File: src/rtl/bls_controller.sv
// Scheduler between the packet-register bank and BSMODS Black-Scholes modules.
// Define BLS_ROUND_ROBIN_EN for round-robin serve arbitration (default: fixed priority).
module bls_controller #(
    parameter int unsigned BSMODS = 4
) (
    input  logic              clock,
    input  logic              reset,
    input  logic              DONE_WRITING,
    input  logic              OutOfData,
    input  logic [BSMODS-1:0] BS_READY,
    input  logic [BSMODS-1:0] BS_DONE,
    input  logic [BSMODS-1:0] BS_IDLE,
    input  logic [BSMODS-1:0] hasUnusedData,
    input  logic [BSMODS-1:0] REG_READY,
    output logic [BSMODS-1:0] BS_START,
    output logic [BSMODS-1:0] SERVE_REG,
    output logic [7:0]        LED
);

    localparam int unsigned IW = (BSMODS > 1) ? $clog2(BSMODS) : 1;
    localparam int unsigned CW = 5;

    typedef enum logic [1:0] {
        S_IDLE  = 2'b00,
        S_RUN   = 2'b01,
        S_DRAIN = 2'b10,
        S_DONE  = 2'b11
    } state_t;

    state_t            state, state_n;
    logic              armed, armed_n;
    logic              out_flag, out_n;
    logic [CW-1:0]     count, count_n;
    logic [CW:0]       done_cnt;
    logic [BSMODS-1:0] start_n, serve_n, rdy_q, rdy_n, launch;
    logic [7:0]        led_n;
    logic              found;
    logic [IW-1:0]     idx_w;
    int unsigned       base, idx;
`ifdef BLS_ROUND_ROBIN_EN
    logic [IW-1:0]     rr_ptr, rr_ptr_n;
`endif

    // Next-state, launch and serve arbitration
    always_comb begin
        state_n  = state;
        armed_n  = armed | DONE_WRITING;
        out_n    = out_flag | OutOfData;
        count_n  = count;
        done_cnt = '0;
        start_n  = BS_START;
        serve_n  = SERVE_REG;
        rdy_n    = BS_READY & BS_START;
        launch   = '0;
        found    = 1'b0;
        idx      = 0;
        idx_w    = '0;
`ifdef BLS_ROUND_ROBIN_EN
        rr_ptr_n = rr_ptr;
        base     = int'(rr_ptr);
`else
        base     = 0;
`endif

        for (int unsigned k = 0; k < BSMODS; k++)
            done_cnt = done_cnt + (CW+1)'(BS_DONE[k]);
        if (state != S_IDLE)
            count_n = count + CW'(done_cnt);

        case (state)
            S_IDLE:  if (armed_n) state_n = S_RUN;
            S_RUN:   if (out_n) state_n = S_DRAIN;
            S_DRAIN: if ((&BS_IDLE) && (hasUnusedData == '0) &&
                         (BS_START == '0) && (SERVE_REG == '0))
                         state_n = S_DONE;
            default: state_n = S_DONE;
        endcase

        // Start requests drop one clock after the acknowledge is sampled
        for (int unsigned k = 0; k < BSMODS; k++) begin
            if (BS_START[k]) begin
                if (rdy_q[k]) start_n[k] = 1'b0;
            end else if ((state == S_RUN || state == S_DRAIN) &&
                         REG_READY[k] && hasUnusedData[k] && BS_IDLE[k]) begin
                start_n[k] = 1'b1;
                launch[k]  = 1'b1;
            end
        end

        if (SERVE_REG != '0) begin
            if ((|(SERVE_REG & hasUnusedData)) || OutOfData || (state_n != S_RUN))
                serve_n = '0;
        end else if (state_n == S_RUN && !out_n) begin
            for (int unsigned i = 0; i < BSMODS; i++) begin
                idx = base + i;
                if (idx >= BSMODS) idx = idx - BSMODS;
                idx_w = IW'(idx);
                if (!found && !hasUnusedData[idx_w] && !BS_START[idx_w] && !launch[idx_w]) begin
                    found          = 1'b1;
                    serve_n[idx_w] = 1'b1;
`ifdef BLS_ROUND_ROBIN_EN
                    rr_ptr_n = (idx + 1 >= BSMODS) ? '0 : IW'(idx + 1);
`endif
                end
            end
        end

        led_n = {(state_n == S_DONE), 2'(state_n), count_n};
    end

    always_ff @(posedge clock or negedge reset) begin
        if (!reset) begin
            state     <= S_IDLE;
            armed     <= 1'b0;
            out_flag  <= 1'b0;
            count     <= '0;
            BS_START  <= '0;
            SERVE_REG <= '0;
            rdy_q     <= '0;
            LED       <= '0;
`ifdef BLS_ROUND_ROBIN_EN
            rr_ptr    <= '0;
`endif
        end else begin
            state     <= state_n;
            armed     <= armed_n;
            out_flag  <= out_n;
            count     <= count_n;
            BS_START  <= start_n;
            SERVE_REG <= serve_n;
            rdy_q     <= rdy_n;
            LED       <= led_n;
`ifdef BLS_ROUND_ROBIN_EN
            rr_ptr    <= rr_ptr_n;
`endif
        end
    end

endmodule

File: config.mk
export PLATFORM = asap7
export DESIGN_NAME = bls_controller
export DESIGN_NICKNAME = d
export VERILOG_FILES = /design/src/rtl/bls_controller.sv
export SDC_FILE = /design/constraint.sdc
export NUM_CORES = 1
export LEC_CHECK = 0
export BUFFER_PORTS_ARGS = -buffer_cell BUFx2_ASAP7_75t_R
export CORE_UTILIZATION = 45
export CORNER = TC
export DETAILED_ROUTE_END_ITERATION = 10
export PLACE_DENSITY = 0.86
export SLEW_MARGIN = 20
export SYNTH_ARGS = -nofsm -noshare
export SYNTH_HDL_FRONTEND = slang
export SYNTH_SLANG_ARGS = --single-unit
File: constraint.sdc
# times in ps, capacitances in fF
create_clock -name clock -period 240 [get_ports clock]
set_input_delay 12 -clock clock [delete_from_list [all_inputs] [get_ports clock]]
set_output_delay 12 -clock clock [all_outputs]
set_load 1 [all_outputs]
Word level (Yosys, flattened, before mapping)
Cells that the tools add are included.
Widths: inputs -> output; s select.
Word-level totals
  bits of input ports: 24
  output and inout port bits: 16
  bits in registers: 29
Operators by class
  mux-type cells: 37
  $add $sub $neg: 4
  eq/ne operators: 6
  reductions and logical operators: 63
  bitwise operators: 4
Operators with widths (count)
  $mux 1: 29
  $logic_and 1x1->1: 27
  $logic_not 1->1: 16
  $logic_not 4->1: 3
  $mux 4: 3
  $reduce_and 3->1: 4
  $reduce_bool 2->1: 6
  $and 4x4->4: 2
  $mux 2: 3
  $pmux 2 s3: 1
  $add 5x4->5: 1
  $mux 5: 1
  $add 3x1->4: 1
  $eq 2x1->1 const B: 2
  $eq 2x2->1 const B: 2
  $ne 2x1->1 const B: 2
  $reduce_and 4->1: 1
  $reduce_bool 4->1: 1
  $reduce_or 4->1: 1
  $add 2x1->3: 1
  $logic_or 1x1->1: 3
  $add 1x1->2: 1
  $logic_not 2->1: 1
  $or 1x1->1: 2

Depth between registers and ports, before layout
Gate-level depths: netlist of run 1.
  depth after elaboration: 33
  mapped depth: 8

Worst setup path before layout of run 1
Ideal clock, no wire load.
  kind: in2reg
  from: input port BS_DONE[1]
  to: register LED[4]
  arrival time: 238.2 ps
  buffers on the path: 0
  slack: -17.0 ps
  stages on the path: 8
  required time: 221.2 ps
  setup time: 18.8 ps
  path through: INVx1 FAx1 INVx1 FAx1 FAx1 AO21x1 OR3x1 XNOR2x2
On the way
  word-level cells in the longest chain between the ends: 5
Ends and longest elaborated chain
  from (decl): line 11  | input logic [BSMODS-1:0] BS_DONE,
  $add 1x1->2: line 66  | done_cnt = done_cnt + (CW+1)'(BS_DONE[k]);
  $add 2x1->3: line 66
  $add 3x1->4: line 66
  $add 5x4->5: line 68  | count_n = count + CW'(done_cnt);
  $mux 5: line 67  | if (state != S_IDLE)
  to (signal assigned): line 132  | LED <= led_n;
  to (decl): line 17  | output logic [7:0] LED
Every way passes these cells.
A chain may end at the register's enable or synchronous reset.

Worst setup path after layout of run 1
  from: register SERVE_REG[1]
  to: register SERVE_REG[2]
On the way
  word-level cells in the longest chain between the ends: 8
Ends and longest elaborated chain
  from (decl): line 16  | output logic [BSMODS-1:0] SERVE_REG,
  from (signal assigned): line 130  | SERVE_REG <= serve_n;
  $logic_not 4->1: line 74  | (BS_START == '0) && (SERVE_REG == '0))
  $logic_and 1x1->1: line 74
  $mux 2: line 73  | S_DRAIN: if ((&BS_IDLE) && (hasUnusedData == '0) &&
  $pmux 2 s3: line 70  | case (state)
  $ne 2x1->1 or $eq 2x1->1 (tied branches): line 91, 93
  $logic_or 1x1->1 or $logic_and 1x1->1 (tied branches): line 91, 93
  $ne 2x1->1 (no source line) or $reduce_bool 2->1 (tied branches)
  $reduce_and 3->1 (no source line)
Several ways; a longest one is shown, not always the timed one.

==> results of run 1 <==
## registers in the layout (all words and copies together) (netlist names)
| signal | count |
|---|---|
| armed | 1 |
| count | 4 |
| SERVE_REG | 4 |
| LED | 3 |
| rdy_q | 4 |
| state | 1 |
| out_flag | 1 |
| BS_START | 4 |
## cell usage after synthesis
cell type / n / area [um2]
AO21x1: 9 / 0.787
OA21x2: 4 / 0.408
XNOR2x2: 2 / 0.321
OA211x2: 2 / 0.233
OR3x1: 1 / 0.0875
NOR2x1: 1 / 0.0875
FAx1: 3 / 0.612
AND5x1: 8 / 0.933
NAND2x1: 7 / 0.612
AO21x2: 1 / 0.102
AND2x4: 2 / 0.292
AO32x1: 1 / 0.117
INVx5: 1 / 0.102
AND2x2: 8 / 0.700
AND3x1: 1 / 0.0875
INVx1: 25 / 1.09
DFFASRHQNx1: 22 / 8.34
AND4x2: 1 / 0.117
TIEHIx1: 1 / 0.0437
AO22x1: 1 / 0.131
XOR2x2: 1 / 0.160
OAI21x1: 1 / 0.117
OA222x2: 1 / 0.175
AND4x1: 3 / 0.306
## area by class of cell
| class | instances | share of cell area |
|---|---|---|
| inverters | 26 | 0.0580 |
| tie cells | 22 | 0.0399 |
| well taps | 42 | 0.0507 |
| clock buffers | 4 | 0.0163 |
| repair buffers | 73 | 0.225 |
| multi-input cells | 58 | 0.264 |
| flip-flops and latches | 22 | 0.345 |
## routing by layer
layer,up-vias,track usage,part of all wire
M7,-,0,0
M6,0,0,0
M5,0,0.0248,0.042
M4,15,0.0403,0.14
M3,108,0.170,0.51
M2,726,0.142,0.31
M1,523,-,-
## kinds of logic after synthesis
family,count (synthesis),synth area share
buf+inv,26,0.0749
flops,22,0.522
xor+xnor,3,0.0301
simple gates,32,0.202
fa+ha+maj,3,0.0384
compound gates,20,0.130
other cells,1,0.00274
## power groups by stage
stage / Combinational (mW) / Clock [mW] / Sequential, mW
4_1_cts: 0.159 / 0.0600 / 0.154
3_5_place_dp: 0.151 / 0 / 0.157
5_1_grt: 0.167 / 0.0623 / 0.155
2_1_floorplan: 0.102 / 0 / 0.154
6_report: 0.158 / 0.0598 / 0.153
3_3_place_gp: 0.148 / 0 / 0.156
## worst max-delay path by stage
stage,cells after the start,end,slack [ps],from
after detailed placement,9,LED[4]$_DFFE_PN0P_,-46,BS_DONE[3]
final,5,SERVE_REG[2]$_DFFE_PN0P_,-10,SERVE_REG[1]$_DFFE_PN0P_
after floorplan,8,LED[4]$_DFFE_PN0P_,-9,BS_DONE[3]
after global routing,5,SERVE_REG[2]$_DFFE_PN0P_,-12,SERVE_REG[0]$_DFFE_PN0P_
after global placement,9,LED[4]$_DFFE_PN0P_,-38,BS_DONE[3]
after CTS,5,LED[7]$_DFF_PN0_,-6,SERVE_REG[2]$_DFFE_PN0P_
## critical path: cells and delay by family, from the launching register on
kind | cells | cell delay (ps)
AND/OR/NAND/NOR | 3 | 126
AO/OA/AOI/OAI | 1 | 23
buffers and inverters | 1 | 22
flip-flops | 1 | 66
## through the flow
stage	cells	setup TNS (ps)	hold WS, ps	setup slack, ps
final	247	-34.7	3.08	-9.75
after CTS	247	-24.7	3.64	-6.25
after detailed placement	216	-158	30.1	-46.4
after global placement	216	-120	29.0	-38.0
after global routing	247	-57.5	3.58	-12.2
after floorplan	128	-8.57	-9.16	-8.57
## repair_timing
action / in CTS / in global routing
gates cloned: 0 / 0
hold buffers: 26 / 0
endpoints found under the hold margin: 32 / 0
endpoints found under the setup margin: 4 / 7
pin swaps: 7 / 3
gates resized for setup: 0 / 0
setup buffers: 1 / 0
==> impl_metrics.yaml, run 1 <==
global_route:
  grt_overflow_total: 0
  grt_usage: 0.0773
  first_global_vias: 1425
  grt_pass1_wl_um: 595
  grt_max_degree: 23
sta:
  fin_skew_ps: 5.44
  fmax_mhz: 4000
  post-route-period-util: 1.04
  rsz0062_at_grt: "true"
  worst_pin_slew_ps: 97.0
  finalMaxSlewViolations: 0
  period_needed_ps: 250
  finalSetupViolCount: 5
  relSlewSlack: 0.697
  hold_violations: 0
  finalWorstSetupSlack_ps: -9.75
worst_setup_path:
  crit_path_start_kind: "flip-flop"
  setup.worst_path.end_class: "flip-flop"
  arrival_ps: 286
  crit_type: "flip-flop to flip-flop"
  slowest_delay_ps: 66
  reg2regPathDepth: 5
  rr_startpoint: "SERVE_REG[1]$_DFFE_PN0P_"
  path_cells: "AND4x1 > BUFx3 > AND4x2 > AND5x1 > OA21x2"
  r2r_end: "SERVE_REG[2]$_DFFE_PN0P_"
  crit_fanout: 4
  r2r_slack_ps: -10
  worstPathRequired_ps: 276
  cp_slowest_cell: "DFFASRHQNx1"
cells_and_area:
  final_core_util: 0.723
  final_cell_mix: "BUFx2 (68), DFFASRHQNx1 (22), TIEHIx1 (22), INVx1 (22), AO21x1 (9)"
  seqCellArea_um2: 8.34
  design_area_um2: 24.1
  multi_input_area_um2: 6.39
  syn_to_final_growth_pct: 51.2
  layout-drive-gt1-share: 0.502
  final_nets: 233
  antenna_cells: 0
  final_common_cell: "BUFx2"
  nFillCells: 183
synth:
  ys_seq_area_frac: 0.522
  synthCells: 107
  yosys_warnings: 1
  ys_ff_latch: 22
  synth.avg_cell_area_um2: 0.149
  synth_area_um2: 16.0
  ys_types: 24
pwr:
  ir_drop_v: 0.0144
  power_mw: 0.371
  p_leak_nw: 18.2
  p_clk_frac: 0.161
  intPower_mw: 0.245
  swShare: 0.341
  p_per_area_mw_per_mm2: 15400
  seqPwrFrac: 0.413
  netSwitchingPower_mw: 0.127
  combPwrFrac: 0.426
floorplan:
  die-width_um: 7.96
  initial_core_util: 0.478
  core-area_um2: 33.4
  io_pins: 40
  die_area_um2: 63.3
  dieHeight_um: 7.96
  rows: 21
placed_design:
  place.port_buffers: 39
  gp_congestion: 0.519
  place_hpwl_um: 279
  place_area_um2: 21.8
hold_path:
  hold-path-cell-count: 4
  min_path_type: "input port to flip-flop"
  hold_end: "out_flag$_DFF_PN0_"
  worstHoldStart: "OutOfData"
cts:
  clkLatencyLatePin_ps: 49
  htree_levels: 1
  cts_buffer_depth: 2
  numCtsBuffers: 3
  cts_root_buf: "BUFx2"
  clkSinkCount: 22
  cts_tree: "done"
  path_clk_slew_ps: 35
route:
  postRouteAntennaNets: 0
  wl_per_cell_um: 1.46
  m3_length_um: 183
  drcViolationCount: 0
  m4_length_um: 50
  dr.first_iter.drc_count: 22
  dr_total_vias: 1372
  wl_m2_um: 111
  dr.pass1.iters: 2
  wirelength_um: 360
  post_drt_via_cell_ratio: 5.55
run_status:
  status: "finished, violations left"
  failed_checks: "setup timing"
flow_run:
  cap_violations: 0
Note: power is estimated with default switching activity, not from simulation.
==> run 2: changes to the inputs <==
--- a/config.mk
+++ b/config.mk
@@ -5,11 +5,11 @@
 export SDC_FILE = /design/constraint.sdc
 export NUM_CORES = 1
 export LEC_CHECK = 0
-export BUFFER_PORTS_ARGS = -buffer_cell BUFx2_ASAP7_75t_R
-export CORE_UTILIZATION = 45
+export BUFFER_PORTS_ARGS = -buffer_cell BUFx3_ASAP7_75t_R
+export CORE_UTILIZATION = 40
 export CORNER = TC
 export DETAILED_ROUTE_END_ITERATION = 10
-export PLACE_DENSITY = 0.86
+export PLACE_DENSITY = 0.79
 export SLEW_MARGIN = 20
 export SYNTH_ARGS = -nofsm -noshare
 export SYNTH_HDL_FRONTEND = slang
==> impl_metrics.yaml, run 2 (same netlist as run 1, synthesis figures left out) <==
run_status:
  failed_checks: "setup timing"
  status: "finished, violations left"
route:
  m4_length_um: 44
  post_drt_via_cell_ratio: 5.27
  wl_m2_um: 121
  dr.pass1.iters: 4
  wirelength_um: 349
  wl_per_cell_um: 1.39
  m3_length_um: 174
  drcViolationCount: 0
  dr_total_vias: 1323
  dr.first_iter.drc_count: 10
  postRouteAntennaNets: 0
cells_and_area:
  layout-drive-gt1-share: 0.502
  antenna_cells: 0
  syn_to_final_growth_pct: 55.5
  design_area_um2: 24.8
  final_common_cell: "BUFx3"
  final_nets: 233
  final_cell_mix: "BUFx3 (47), BUFx2 (29), DFFASRHQNx1 (22), TIEHIx1 (22), INVx1 (22)"
sta:
  finalWorstSetupSlack_ps: -2.92
  fmax_mhz: 4120
  finalSetupViolCount: 5
  relSlewSlack: 0.706
  worst_pin_slew_ps: 94.1
  hold_violations: 0
  rsz0062_at_grt: "true"
  period_needed_ps: 243
  finalMaxSlewViolations: 0
  post-route-period-util: 1.01
  fin_skew_ps: 4.45
  holdWs_ps: 1.30
placed_design:
  place_ws_ps: -37.5
  place_hpwl_um: 283
  place_area_um2: 22.5
  gp_congestion: 0.550
  place.port_buffers: 39
worst_setup_path:
  crit_path_start_kind: "flip-flop"
  crit_family: "simple AND/OR/NAND/NOR gates"
  arrival_ps: 279
  crit_start: "SERVE_REG[0]$_DFFE_PN0P_"
  rr_startpoint: "SERVE_REG[0]$_DFFE_PN0P_"
  crit_type: "flip-flop to flip-flop"
  setup.worst_path.end_class: "flip-flop"
  slowest_delay_ps: 67
  cp_slowest_cell: "DFFASRHQNx1"
  cp_num_buf_inv: 1
  path_cells: "AND4x1 > BUFx3 > AND4x2 > AND5x1 > OA21x2"
  worstPathRequired_ps: 276
  crit_fanout: 4
cts:
  clkLatencyLatePin_ps: 48
  htree_levels: 1
  post-cts-setup-buffers: 0
  path_clk_slew_ps: 36
  cts_resized: 0
  numCtsBuffers: 3
  cts_buffer_depth: 2
  clkSinkCount: 22
  cts_root_buf: "BUFx2"
  cts_tree: "done"
floorplan:
  dieHeight_um: 8.32
  core-area_um2: 38.9
  io_pins: 40
  rows: 23
  initial_core_util: 0.410
  die_area_um2: 69.2
  die-width_um: 8.32
pwr:
  p_per_area_mw_per_mm2: 15300
  ir_drop_v: 0.00551
  p_leak_nw: 19.8
global_route:
  grt_overflow_total: 0
  grt_pass1_wl_um: 609
  grt_max_degree: 23
  grt_usage: 0.0691
  first_global_vias: 1373
hold_path:
  worstHoldStart: "OutOfData"
  min_path_type: "input port to flip-flop"
flow_run:
  cap_violations: 0
[run 2: cell types whose count changed in the layout (fill, tap and decap cells not counted)]
| cell | delta |
|---|---|
| BUFx2 | -39 |
| BUFx3 | +39 |
[run 2: final timing paths]
| path | slack [ps] | end | cells past startpoint |
|---|---|---|---|
| worst max-delay path | -3 | SERVE_REG[2]$_DFFE_PN0P_ | 5 |
| worst min-delay path | 1 | out_flag$_DFF_PN0_ | 4 |
| worst max register to register | -3 | SERVE_REG[2]$_DFFE_PN0P_ | 5 |
| worst min register to register | 52 | armed$_DFF_PN0_ | 1 |
| max in group asynchronous | 197 | SERVE_REG[0]$_DFFE_PN0P_ | 4 |
| min in group asynchronous | 14 | rdy_q[3]$_DFF_PN0_ | 4 |
[run 2: stage by stage]
stage                     instances  power (mW)  setup TNS (ps)   util
after floorplan                 128       0.256           -8.57      -
after global placement          221       0.316           -91.3  0.579
after detailed placement        221       0.319            -107  0.579
after CTS                       250       0.383           -9.46  0.636
after global routing            251       0.394           -42.1  0.638
final                           251       0.380           -9.91  0.638
[run 2: cell type report]
class                   count  area [um2]
clock buffers               4       0.394
repair buffers             73        6.01
tie cells                  22       0.962
multi-input cells          58        6.39
flip-flops and latches     22        8.34
well taps                  46        1.34
inverters                  26        1.40
fillers                   189        14.1
[run 2: where the power goes]
group | internal (mW) | total (mW) | switching [mW]
combinational | 0.0974 | 0.168 | 0.0702
sequential | 0.131 | 0.153 | 0.0226
clock | 0.0269 | 0.0590 | 0.0321
total | 0.255 | 0.380 | 0.125
[run 2: worst register-to-register path, stage delays in order (launching register included)]
cell and delay [ps]:
DFFASRHQNx1 67, AND4x1 39, BUFx3 21, AND4x2 40
AND5x1 41, OA21x2 23
[run 2: repair_timing]
item,4_1_cts,5_1_grt
hold buffers,25,1
endpoints found under the setup margin,6,8
pin swaps,8,7
endpoints found under the hold margin,32,1
[run 2: layer usage]
layer / global-route usage / part of all wire
M2: 0.145 / 0.35
M3: 0.142 / 0.50
M4: 0.0372 / 0.13
M5: 0.0135 / 0.026
M6: 0 / 0
M7: 0 / 0
